==> config.mk <==
export PLATFORM = ihp-sg13g2
export DESIGN_NAME = prod_accum
export DESIGN_NICKNAME = d
export VERILOG_FILES = /design/src/rtl/prod_accum.sv
export SDC_FILE = /design/constraint.sdc
export NUM_CORES = 1
export LEC_CHECK = 0
export BUFFER_PORTS_ARGS = -buffer_cell sg13g2_buf_2
export CAP_MARGIN = 15
export CORE_UTILIZATION = 50
export DETAILED_ROUTE_END_ITERATION = 10
export PLACE_DENSITY = 0.8
export SYNTH_ARGS = -nofsm -noshare
export SYNTH_HDL_FRONTEND = slang
export SYNTH_SLANG_ARGS = --single-unit
export TNS_END_PERCENT = 10
==> constraint.sdc <==
create_clock -name clk -period 5.3 [get_ports clk]
set_clock_uncertainty 0.1 [all_clocks]
set_input_delay 0.265 -clock clk [delete_from_list [all_inputs] [get_ports clk]]
set_output_delay 0.265 -clock clk [all_outputs]
set_load 0.05 [all_outputs]
==> src/rtl/prod_accum.sv <==
// prod_accum -- accumulates bursts of unsigned 16-bit products into a
// saturating ACC_W-bit sum, then holds the completed result until the
// downstream consumer takes it.
//
// Parameters
//   ACC_W       accumulator width in bits (16..32)
//
// Ports
//   clk         single clock, rising edge
//   rst_n       synchronous active-low reset
//   prod        unsigned 8x8 product from upstream multiplier
//   prod_valid  prod / prod_last valid this cycle
//   prod_last   final product of the burst
//   prod_ready  block accepts a product this cycle (IDLE/ACCUM)
//   acc_out     accumulated burst sum (saturating)
//   acc_cnt     products in the burst, saturating at 255
//   acc_ovf     sticky saturation flag for the burst
//   acc_valid   acc_out/acc_cnt/acc_ovf hold a completed result
//   acc_ready   downstream accepts the result this cycle
module prod_accum #(
  parameter int unsigned ACC_W = 24
) (
  input  logic             clk,
  input  logic             rst_n,
  input  logic [15:0]      prod,
  input  logic             prod_valid,
  input  logic             prod_last,
  output logic             prod_ready,
  output logic [ACC_W-1:0] acc_out,
  output logic [7:0]       acc_cnt,
  output logic             acc_ovf,
  output logic             acc_valid,
  input  logic             acc_ready
);

  typedef enum logic [1:0] {
    S_IDLE  = 2'd0,
    S_ACCUM = 2'd1,
    S_DONE  = 2'd2
  } state_e;

  state_e           state_q, state_d;
  logic [ACC_W-1:0] acc_q,   acc_d;
  logic [7:0]       cnt_q,   cnt_d;
  logic             ovf_q,   ovf_d;
  logic             ready_q, ready_d;
  logic             valid_q, valid_d;

  logic             in_xfer;
  logic             out_xfer;
  logic [ACC_W:0]   sum;
  logic             sat;

  assign in_xfer  = prod_valid & ready_q;
  assign out_xfer = valid_q & acc_ready;

  // One extra bit catches the carry out of the accumulator.
  assign sum = {1'b0, acc_q} + (ACC_W+1)'(prod);
  assign sat = sum[ACC_W];

  always_comb begin
    state_d = state_q;
    acc_d   = acc_q;
    cnt_d   = cnt_q;
    ovf_d   = ovf_q;

    unique case (state_q)
      S_IDLE: begin
        if (in_xfer) begin
          acc_d   = ACC_W'(prod);
          cnt_d   = 8'd1;
          ovf_d   = 1'b0;
          state_d = prod_last ? S_DONE : S_ACCUM;
        end
      end
      S_ACCUM: begin
        if (in_xfer) begin
          acc_d   = sat ? '1 : sum[ACC_W-1:0];
          ovf_d   = ovf_q | sat;
          cnt_d   = (cnt_q == 8'hFF) ? cnt_q : cnt_q + 8'd1;
          state_d = prod_last ? S_DONE : S_ACCUM;
        end
      end
      S_DONE: begin
        if (out_xfer) begin
          state_d = S_IDLE;
        end
      end
      default: state_d = S_IDLE;
    endcase

    // Handshake outputs are registered copies decoded from the next state,
    // so they change on the same edge as the state itself.
    ready_d = (state_d != S_DONE);
    valid_d = (state_d == S_DONE);
  end

  always_ff @(posedge clk) begin
    if (!rst_n) begin
      state_q <= S_IDLE;
      acc_q   <= '0;
      cnt_q   <= '0;
      ovf_q   <= 1'b0;
      ready_q <= 1'b1;
      valid_q <= 1'b0;
    end else begin
      state_q <= state_d;
      acc_q   <= acc_d;
      cnt_q   <= cnt_d;
      ovf_q   <= ovf_d;
      ready_q <= ready_d;
      valid_q <= valid_d;
    end
  end

  assign prod_ready = ready_q;
  assign acc_valid  = valid_q;
  assign acc_out    = acc_q;
  assign acc_cnt    = cnt_q;
  assign acc_ovf    = ovf_q;

endmodule
==> flow_metrics.env, run 1 <==
export IMPL_rsz0062_at_grt="false"
export IMPL_route_detailed_drc=0
export IMPL_vias_per_cell=6.13
export IMPL_cellPowerDensity_nw_per_um2=113
export IMPL_dpl_hpwl_um=8500
export IMPL_worst_r2r_path_depth=10
export IMPL_antenna_found_initial=0
export IMPL_n_tap_cell=0
export IMPL_grt_util_metal2_pct=20.2
export IMPL_worst_setup_path_end_kind="flop"
export IMPL_clkSlewWorstSetupHoldPaths_ns=0.04
export IMPL_antenna_left=0
export IMPL_cts_htree_levels=3
export IMPL_syn_inst=378
export IMPL_status="finished clean"
export IMPL_drv_fanout=0
export IMPL_diodes=0
export IMPL_timing_final_crit_share_pct=43.3
export IMPL_power_leakage_uw=0.263
export IMPL_cts_root_buffer="buf_4"
export IMPL_area_delta_synth_final_pct=17.6
export IMPL_cts_tree="done"
export IMPL_port_buffers=55
export IMPL_ys_seq_area_share_pct=35.2
export IMPL_setup_viol=0
export IMPL_grtUsagemetal3_pct=13.3
export IMPL_holdWs_ns=0.156
export IMPL_worstSetupPathType="reg2reg"
export IMPL_die_w_um=135
export IMPL_overflow=0
export IMPL_routedWlPerCell_um=22.2
export IMPL_hold_path_class="in2reg"
export IMPL_avgSynthCellArea_um2=13.3
export IMPL_initial_core_util_pct=51.1
export IMPL_gp_congestion=0.520
export IMPL_netlist_area_um2=5010
export IMPL_top_usage_layer="Metal2"
export IMPL_critPathMaxFanout=6
export IMPL_die_height_um=135
export IMPL_relSlewSlack_pct=86.8
export IMPL_crit_required_ns=5.27
export IMPL_clock_fmax_mhz=436
export IMPL_row_count=26
export IMPL_grt_pass1_wl_um=17400
export IMPL_hold_viol_final=0
export IMPL_slew_viol_final=0
export IMPL_cts_buffers=9
export IMPL_design_die_area_um2=18300
export IMPL_postCtsHoldBufs=0
export IMPL_postCtsSetupRepairBufs=0
export IMPL_ys_seq_elements=36
export IMPL_io_pins=56
export IMPL_drive_gt1_share_pct=13.8
export IMPL_grt_pass1_vias=2909
export IMPL_grt_max_degree=9
export IMPL_core_um2=9810
export IMPL_synthDistinctLibCells=33
export IMPL_start_kind="flop"
export IMPL_first_iter_violations=211
export IMPL_whs_path_depth=4
export IMPL_routed_wl_um=10700
export IMPL_fin_setup_tns_ns=0
export IMPL_grt_util_metal4_pct=0.103
export IMPL_cp_data_arrival_time_ns=2.27
export IMPL_ys_warn_count=1
export IMPL_ir_drop_mv=2.44
export IMPL_worstSkewPairLatency_ns=0.22
export IMPL_dr_pass1_iters=4
export IMPL_cts_resized=0
export IMPL_track_usage_pct=8.22
export IMPL_fin_nets=503
export IMPL_worst_pin_slew_ns=0.331
export IMPL_clockBufferDepth=2
export IMPL_rrSetupSlack_ns=3.01
export IMPL_maxCapViolCount=0
export IMPL_vias=2966
export IMPL_cts_sinks=36
export IMPL_period_needed_ns=2.29
## per-layer routing
layer	part of all wire, %	wire [um]	vias up
Metal5	0.35	38	-
Metal3	44	4690	110
Metal1	-	-	1538
Metal2	51	5490	1315
Metal4	4.8	518	3
## synth_stat cells
cell type,instances,area (um^2)
or3_1,3,38.1
a221oi_1,10,145
nor3_1,15,136
buf_1,16,116
tiehi,1,7.26
o21ai_1,38,345
buf_2,2,18.1
or4_1,1,14.5
and4_1,2,29.0
nor3_2,1,16.3
inv_1,20,109
nand4_1,8,87.1
a21oi_1,42,381
mux2_1,6,109
buf_8,2,47.2
and3_1,4,50.8
nand3b_1,2,25.4
xor2_1,8,116
xnor2_1,10,145
and2_1,3,27.2
nor4_2,1,21.8
buf_4,1,14.5
a21o_1,8,102
or2_1,10,90.7
nor2b_1,3,27.2
nand2b_1,13,118
nor4_1,7,76.2
nand2_1,26,189
a22oi_1,6,65.1
nand3_1,26,236
nor2_1,46,334
nor2_2,1,10.9
dfrbpq_1,36,1760
## through the flow
stage               worst slack (ns)  util [%]  std cells  power, uW  instance area [um^2]
floorplan                       3.21         -        413        500                  5270
global placement                3.04      58.5        471        534                  5740
detailed placement              2.93      58.5        471        539                  5740
CTS                             3.01      60.1        484        668                  5890
global route                    2.79      60.1        484        698                  5890
finish                          3.01      60.1        484        665                  5890
## logic make-up after synthesis
kind of cell	Yosys count	synth area share, %
multiplexers	6	2.17
XOR/XNOR	18	5.21
flip-flops	36	35.2
buffers and inverters	41	6.08
other	1	0.145
AND/OR/NAND/NOR	172	30.5
AO/OA/AOI/OAI	104	20.7
## worst max-delay path: stages (launching register included)
cell	delay, ns
dfrbpq_1	0.23
a22oi_1	0.11
nor2_1	0.19
a22oi_1	0.16
o21ai_1	0.30
nand4_1	0.18
nand3_1	0.14
nand3_1	0.26
nor3_2	0.24
nor4_1	0.12
nor4_1	0.13
## sequential cells by signal, summed over array words and instances (netlist names)
register / cells
acc_out: 24
acc_cnt: 8
prod_ready: 1
state_q: 2
acc_ovf: 1
## final cells by class
type / instances / area (um^2)
Tie cell: 36 / 261
Clock inverter: 4 / 21.8
Timing Repair Buffer: 79 / 673
Inverter: 20 / 109
Sequential cell: 36 / 1760
Fill cell: 573 / 3920
Multi-Input combinational cell: 300 / 2940
Clock buffer: 9 / 131
## final timing paths
kind / startpoint / to
min: prod_last / state_q[0]
min reg2reg: acc_ovf / acc_ovf
max: acc_out[1] / acc_out[2]
max reg2reg: acc_out[1] / acc_out[2]
## layout by cell type, fill, tap and decap left out, drive strengths merged, types with 13 or more instances in the layout
cell type  instances
nand2             26
buf               88
o21ai             38
inv               24
a21oi             42
tiehi             36
nor3              16
nor2              47
nand2b            13
nand3             26
dfrbpq            36
## power by group
part / switching [uW] / total (uW) / internal (uW)
sequential: 12.3 / 395 / 383
clock: 65.1 / 130 / 64.5
combinational: 90.9 / 141 / 49.6
total: 168 / 665 / 497
No activity file was read; power rests on OpenSTA's default activity.
==> run 2, diff against run 1 <==
--- a/config.mk
+++ b/config.mk
@@ -9,7 +9,7 @@
 export CAP_MARGIN = 15
 export CORE_UTILIZATION = 50
 export DETAILED_ROUTE_END_ITERATION = 10
-export PLACE_DENSITY = 0.8
+export PLACE_DENSITY = 0.83
 export SYNTH_ARGS = -nofsm -noshare
 export SYNTH_HDL_FRONTEND = slang
 export SYNTH_SLANG_ARGS = --single-unit
==> constraint.sdc (replaced) <==
create_clock -name clk -period 2.1 [get_ports clk]
set_clock_uncertainty 0.1 [all_clocks]
set_input_delay 0.105 -clock clk [delete_from_list [all_inputs] [get_ports clk]]
set_output_delay 0.105 -clock clk [all_outputs]
set_load 0.05 [all_outputs]
==> run 2 against run 1 <==
Net effect: cell area up 3.2%; register-to-register slack worse by 2.9 ns; maximum frequency up 13%; critical path type unchanged; highest routed layer unchanged; sequential share of layout area down 0.87 points; total power rose to 2.6 times the previous value; routed wire length up 3.9%; largest cell class unchanged; clock power rose to 2.6 times the previous value; via count up 4.0%; worst setup slack worse by 2.9 ns.
==> flow_metrics.env, run 2 (synthesis results as in run 1) <==
export IMPL_timing_final_crit_share_pct=96.7
export IMPL_drv_fanout=0
export IMPL_diodes=0
export IMPL_clock_fmax_mhz=493
export IMPL_largest_register_ffs=24
export IMPL_antenna_left=0
export IMPL_period_needed_ns=2.03
export IMPL_wl_metal2_um=5690
export IMPL_hold_viol_final=0
export IMPL_first_iter_violations=225
export IMPL_dpl_hpwl_um=8790
export IMPL_port_buffers=55
export IMPL_fin_setup_tns_ns=0
export IMPL_n_tap_cell=0
export IMPL_final_area_um2=6080
export IMPL_cts_sinks=36
export IMPL_routed_wl_um=11200
export IMPL_status="finished clean"
export IMPL_final_cell_mix="59 x buf_2, 46 x nor2_1, 40 x a21oi_1"
export IMPL_start_kind="flop"
export IMPL_slew_viol_final=0
export IMPL_power_leakage_uw=0.255
export IMPL_worstSkewPairLatency_ns=0.23
export IMPL_crit_path_top_delay_cell="o21ai_1"
export IMPL_cp_data_arrival_time_ns=2.04
export IMPL_dp_cells=481
export IMPL_gp_congestion=0.507
export IMPL_antenna_found_initial=0
export IMPL_route_detailed_drc=0
export IMPL_vias_per_cell=6.15
export IMPL_vias=3085
export IMPL_io_pins=56
export IMPL_critPathMaxFanout=7
export IMPL_pre_cts_ws_ns=0.0422
export IMPL_ir_drop_mv=3.60
export IMPL_initial_core_util_pct=51.1
export IMPL_die_w_um=135
export IMPL_cts_htree_levels=3
export IMPL_dr_pass1_iters=5
export IMPL_overflow=0
export IMPL_fin_nets=521
export IMPL_maxCapViolCount=0
export IMPL_grt_pass1_wl_um=17500
export IMPL_seq_area_um2=1770
export IMPL_setup_viol=0
export IMPL_finalNonFillerCells=502
export IMPL_critPathMostFrequentCell="nand3_1"
export IMPL_crit_required_ns=2.11
export IMPL_design_die_area_um2=18300
export IMPL_rsz0062_at_grt="true"
export IMPL_drive_gt1_share_pct=15.3
export IMPL_hold_path_class="in2reg"
export IMPL_cellPowerDensity_nw_per_um2=281
export IMPL_routedWlPerCell_um=22.2
export IMPL_grt_max_degree=9
export IMPL_worstSetupPathType="reg2reg"
export IMPL_worst_pin_slew_ns=0.340
export IMPL_crit_path_max_incr_delay_ns=0.25
export IMPL_row_count=26
export IMPL_final_common_cell="buf_2"
export IMPL_grt_pass1_vias=2935
export IMPL_fill_cells=564
export IMPL_cts_root_buffer="buf_4"
export IMPL_area_delta_synth_final_pct=21.4
export IMPL_fin_util_pct=62.0
export IMPL_die_height_um=135
export IMPL_relSlewSlack_pct=86.4
export IMPL_wl_metal4_um=751
export IMPL_wl_metal3_um=4710
export IMPL_dpl_cell_area_um2=5820
export IMPL_cts_buffers=9
export IMPL_core_um2=9810
export IMPL_track_usage_pct=8.34
export IMPL_cts_tree="done"
export IMPL_layout_setup_ws_ns=0.0698
export IMPL_multiInputGateArea_um2=2960
export IMPL_clkSlewWorstSetupHoldPaths_ns=0.04
export IMPL_worst_setup_path_end_kind="flop"
export IMPL_clockBufferDepth=2
export IMPL_path_cells="a22oi_1, o21ai_1, a22oi_1, o21ai_1, nand4_1, nand3_1, nand3_1, buf_1, nor2_2, nand3_1, mux2_1"
run 2: changes by cell type in the layout (fill, tap and decap cells not counted), sizes merged:
cell,before,now
buf,88,104
dlygate4sd3,0,2
run 2: final timing paths:
path	from	to	slack [ns]	cells after the start
setup / recovery	acc_out[3]	acc_out[22]	0.07	11
hold / removal	prod[4]	acc_out[4]	0.02	3
setup reg to reg	acc_out[3]	acc_out[22]	0.07	11
hold reg to reg	acc_ovf	acc_ovf	0.20	2
run 2: timing repair:
action / in CTS / in global routing
endpoints found under the hold margin: 2 / 0
hold buffers: 2 / 0
endpoints found under the setup margin: 0 / 21
resized for setup: 0 / 11
setup buffers: 0 / 6
run 2: final cells by class:
class | instances | area share [%]
tie cells | 36 | 4.29
clock inverters | 4 | 0.358
repair buffers | 97 | 13.7
flip-flops and latches | 36 | 29.0
inverters | 20 | 1.79
clock buffers | 9 | 2.15
multi-input cells | 300 | 48.6
run 2: critical path: cells and delay by family (launching register included):
| family | cells | cell delay [ns] |
|---|---|---|
| AO/OA/AOI/OAI | 4 | 0.64 |
| buffers and inverters | 1 | 0.12 |
| flip-flops | 1 | 0.22 |
| multiplexers | 1 | 0.16 |
| AND/OR/NAND/NOR | 5 | 0.67 |
run 2: through the flow:
stage | total power, uW | hold WS, ns
6_report | 1710 | 0.0224
5_1_grt | 1780 | 0.0310
4_1_cts | 1700 | 0.0174
3_5_place_dp | 1370 | 0.187
3_3_place_gp | 1350 | 0.186
2_1_floorplan | 1260 | 0.131
run 2: power breakdown:
group,total (uW),switching (uW),internal [uW]
sequential,999,31.8,967
combinational,372,237,135
clock,337,174,163
run 2: routing by layer:
| metal | track usage (%) | up-vias | part of all wire, % |
|---|---|---|---|
| Metal1 | - | 1576 | - |
| Metal2 | 22.0 | 1369 | 51 |
| Metal3 | 12.2 | 138 | 42 |
| Metal4 | 0.284 | 2 | 6.7 |
| Metal5 | 0 | - | 0.0090 |
==> run 3, diff against run 2 <==
--- a/config.mk
+++ b/config.mk
@@ -7,6 +7,7 @@
 export LEC_CHECK = 0
 export BUFFER_PORTS_ARGS = -buffer_cell sg13g2_buf_2
 export CAP_MARGIN = 15
+export CORE_ASPECT_RATIO = 1.2
 export CORE_UTILIZATION = 50
 export DETAILED_ROUTE_END_ITERATION = 10
 export PLACE_DENSITY = 0.83
==> run 3 against run 2 <==
Net effect: final cell count increased by 0.60%; register-to-register slack improved by 0.05 ns; combinational power is essentially flat; flip-flop and latch count did not move; largest power group unchanged; global-route usage is 0.13 points higher; worst setup slack better by 0.048 ns; critical path type unchanged; sequential share of layout area shrank 0.10 points; highest routed layer unchanged; first-iteration DRC count rose by 7.6%; cell area is 0.45% higher; via count decreased by 1.3%.
==> flow_metrics.env, run 3 (synthesis results as in run 1) <==
export IMPL_antenna_found_initial=0
export IMPL_cts_htree_levels=3
export IMPL_timing_final_crit_share_pct=94.4
export IMPL_comb_power_share_pct=21.9
export IMPL_die_height_um=145
export IMPL_core_um2=9600
export IMPL_grt_pass1_vias=2968
export IMPL_worst_pin_slew_ns=0.323
export IMPL_crit_start="acc_out[9]"
export IMPL_drive_gt1_share_pct=15.6
export IMPL_pwr_share_clk_pct=19.4
export IMPL_worstSkewPairLatency_ns=0.23
export IMPL_design_die_area_um2=18300
export IMPL_switchingPower_uw=434
export IMPL_cts_root_buffer="buf_4"
export IMPL_rsz0062_at_grt="true"
export IMPL_crit_required_ns=2.11
export IMPL_rrSetupSlack_ns=0.12
export IMPL_dpl_cell_area_um2=5820
export IMPL_routed_wl_um=11000
export IMPL_critPathMaxFanout=8
export IMPL_initial_core_util_pct=52.2
export IMPL_worst_setup_path_end_kind="flop"
export IMPL_die_w_um=126
export IMPL_track_usage_pct=8.47
export IMPL_n_tap_cell=0
export IMPL_slew_viol_final=0
export IMPL_switching_share_pct=25.5
export IMPL_overflow=0
export IMPL_cts_tree="done"
export IMPL_routedWlPerCell_um=21.7
export IMPL_clockBufferDepth=2
export IMPL_cp_data_arrival_time_ns=1.99
export IMPL_dr_pass1_iters=4
export IMPL_worstSetupPathType="reg2reg"
export IMPL_largest_register_ffs=24
export IMPL_first_iter_violations=242
export IMPL_ir_drop_mv=4.22
export IMPL_vias_per_cell=6.03
export IMPL_vias=3046
export IMPL_cellPowerDensity_nw_per_um2=278
export IMPL_period_needed_ns=1.98
export IMPL_fill_cells=526
export IMPL_p_seq_share_pct=58.6
export IMPL_endpoint="acc_out[7]"
export IMPL_maxCapViolCount=0
export IMPL_timing_rr_end="acc_out[7]"
export IMPL_port_buffers=55
export IMPL_power_leakage_uw=0.244
export IMPL_relSlewSlack_pct=87.1
export IMPL_dpl_hpwl_um=8610
export IMPL_hold_viol_final=0
export IMPL_power_uw=1700
export IMPL_row_count=28
export IMPL_final_cell_mix="60 x buf_2, 46 x nor2_1, 41 x a21oi_1"
export IMPL_route_detailed_drc=0
export IMPL_gp_congestion=0.519
export IMPL_area_delta_synth_final_pct=21.9
export IMPL_grt_pass1_wl_um=17800
export IMPL_fin_nets=524
export IMPL_grt_max_degree=9
export IMPL_setup_viol=0
export IMPL_final_common_cell="buf_2"
export IMPL_p_int_uw=1270
export IMPL_rr_startpoint="acc_out[9]"
export IMPL_status="finished clean"
export IMPL_clkSlewWorstSetupHoldPaths_ns=0.04
export IMPL_clock_fmax_mhz=504
export IMPL_cts_sinks=36
export IMPL_worst_r2r_path_depth=14
export IMPL_start_kind="flop"
export IMPL_drv_fanout=0
export IMPL_final_area_um2=6110
export IMPL_cts_buffers=9
export IMPL_io_pins=56
export IMPL_diodes=0
export IMPL_hold_path_class="in2reg"
export IMPL_antenna_left=0
run 3: cell types whose count changed in the layout (fill, tap and decap cells not counted):
cell / before / now
dfrbpq_1: 34 / 33
nor3_2: 1 / 2
buf_1: 35 / 37
dfrbpq_2: 2 / 3
buf_2: 59 / 60
nor3_1: 15 / 14
a21oi_1: 40 / 41
a21oi_2: 2 / 1
run 3: area by class of cell:
type / instances / area (um^2) / share of cell area (%)
Multi-Input combinational cell: 300 / 2960 / 48.4
Tie cell: 36 / 261 / 4.28
Clock inverter: 4 / 21.8 / 0.356
Sequential cell: 36 / 1770 / 28.9
Timing Repair Buffer: 100 / 860 / 14.1
Clock buffer: 9 / 131 / 2.14
Inverter: 20 / 109 / 1.78
run 3: power groups by stage:
stage,Clock (uW),Sequential (uW),Combinational (uW)
after floorplan,0,1050,208
after global placement,0,1000,349
after detailed placement,0,1010,359
after CTS,340,996,364
after global routing,368,1000,411
final,331,998,373
run 3: how the worst min path moves through the flow:
stage	start	to	cells past startpoint
4_1_cts	prod[4]	acc_out[4]	3
5_1_grt	prod[4]	acc_out[4]	3
3_3_place_gp	acc_ovf	acc_ovf	2
3_5_place_dp	acc_ovf	acc_ovf	2
6_report	prod[4]	acc_out[4]	3
2_1_floorplan	prod_last	state_q[0]	3
run 3: timing repair:
| item | CTS | global route |
|---|---|---|
| hold endpoints to repair | 3 | 0 |
| endpoints found under the setup margin | 9 | 20 |
| setup buffers | 2 | 7 |
| hold buffers | 2 | 0 |
| resized for setup | 0 | 10 |
| pin swaps | 2 | 10 |
run 3: stage by stage:
stage                     hold slack, ns  setup WS, ns  util (%)  TNS, ns  cells
after detailed placement           0.177       -0.0121      60.7  -0.0121    481
after floorplan                    0.131        0.0129         -        0    413
final                             0.0298         0.118      63.6        0    505
after global placement             0.173         0.109      60.7        0    481
after CTS                         0.0233       0.00152      62.7        0    498
after global routing              0.0312       -0.0292      63.6   -0.159    505
run 3: critical path: stages (launching register included):
cell and delay (ns):
dfrbpq_1 0.19, buf_1 0.14, a22oi_1 0.13, o21ai_1 0.08, a22oi_1 0.09, o21ai_1 0.14
buf_1 0.11, o21ai_1 0.09, nand3_1 0.14, a21oi_1 0.12, buf_2 0.16, buf_2 0.13
nand3_1 0.10, a21oi_1 0.10, nor3_1 0.05
run 3: routing by layer:
layer   GRT usage [%]  vias up  wire, um  part of all wire, %
Metal5              0        -         4                0.036
Metal4         0.0756        2       732                  6.7
Metal3           12.3      143      4530                   41
Metal2           22.6     1322      5710                   52
Metal1              -     1579         -                    -
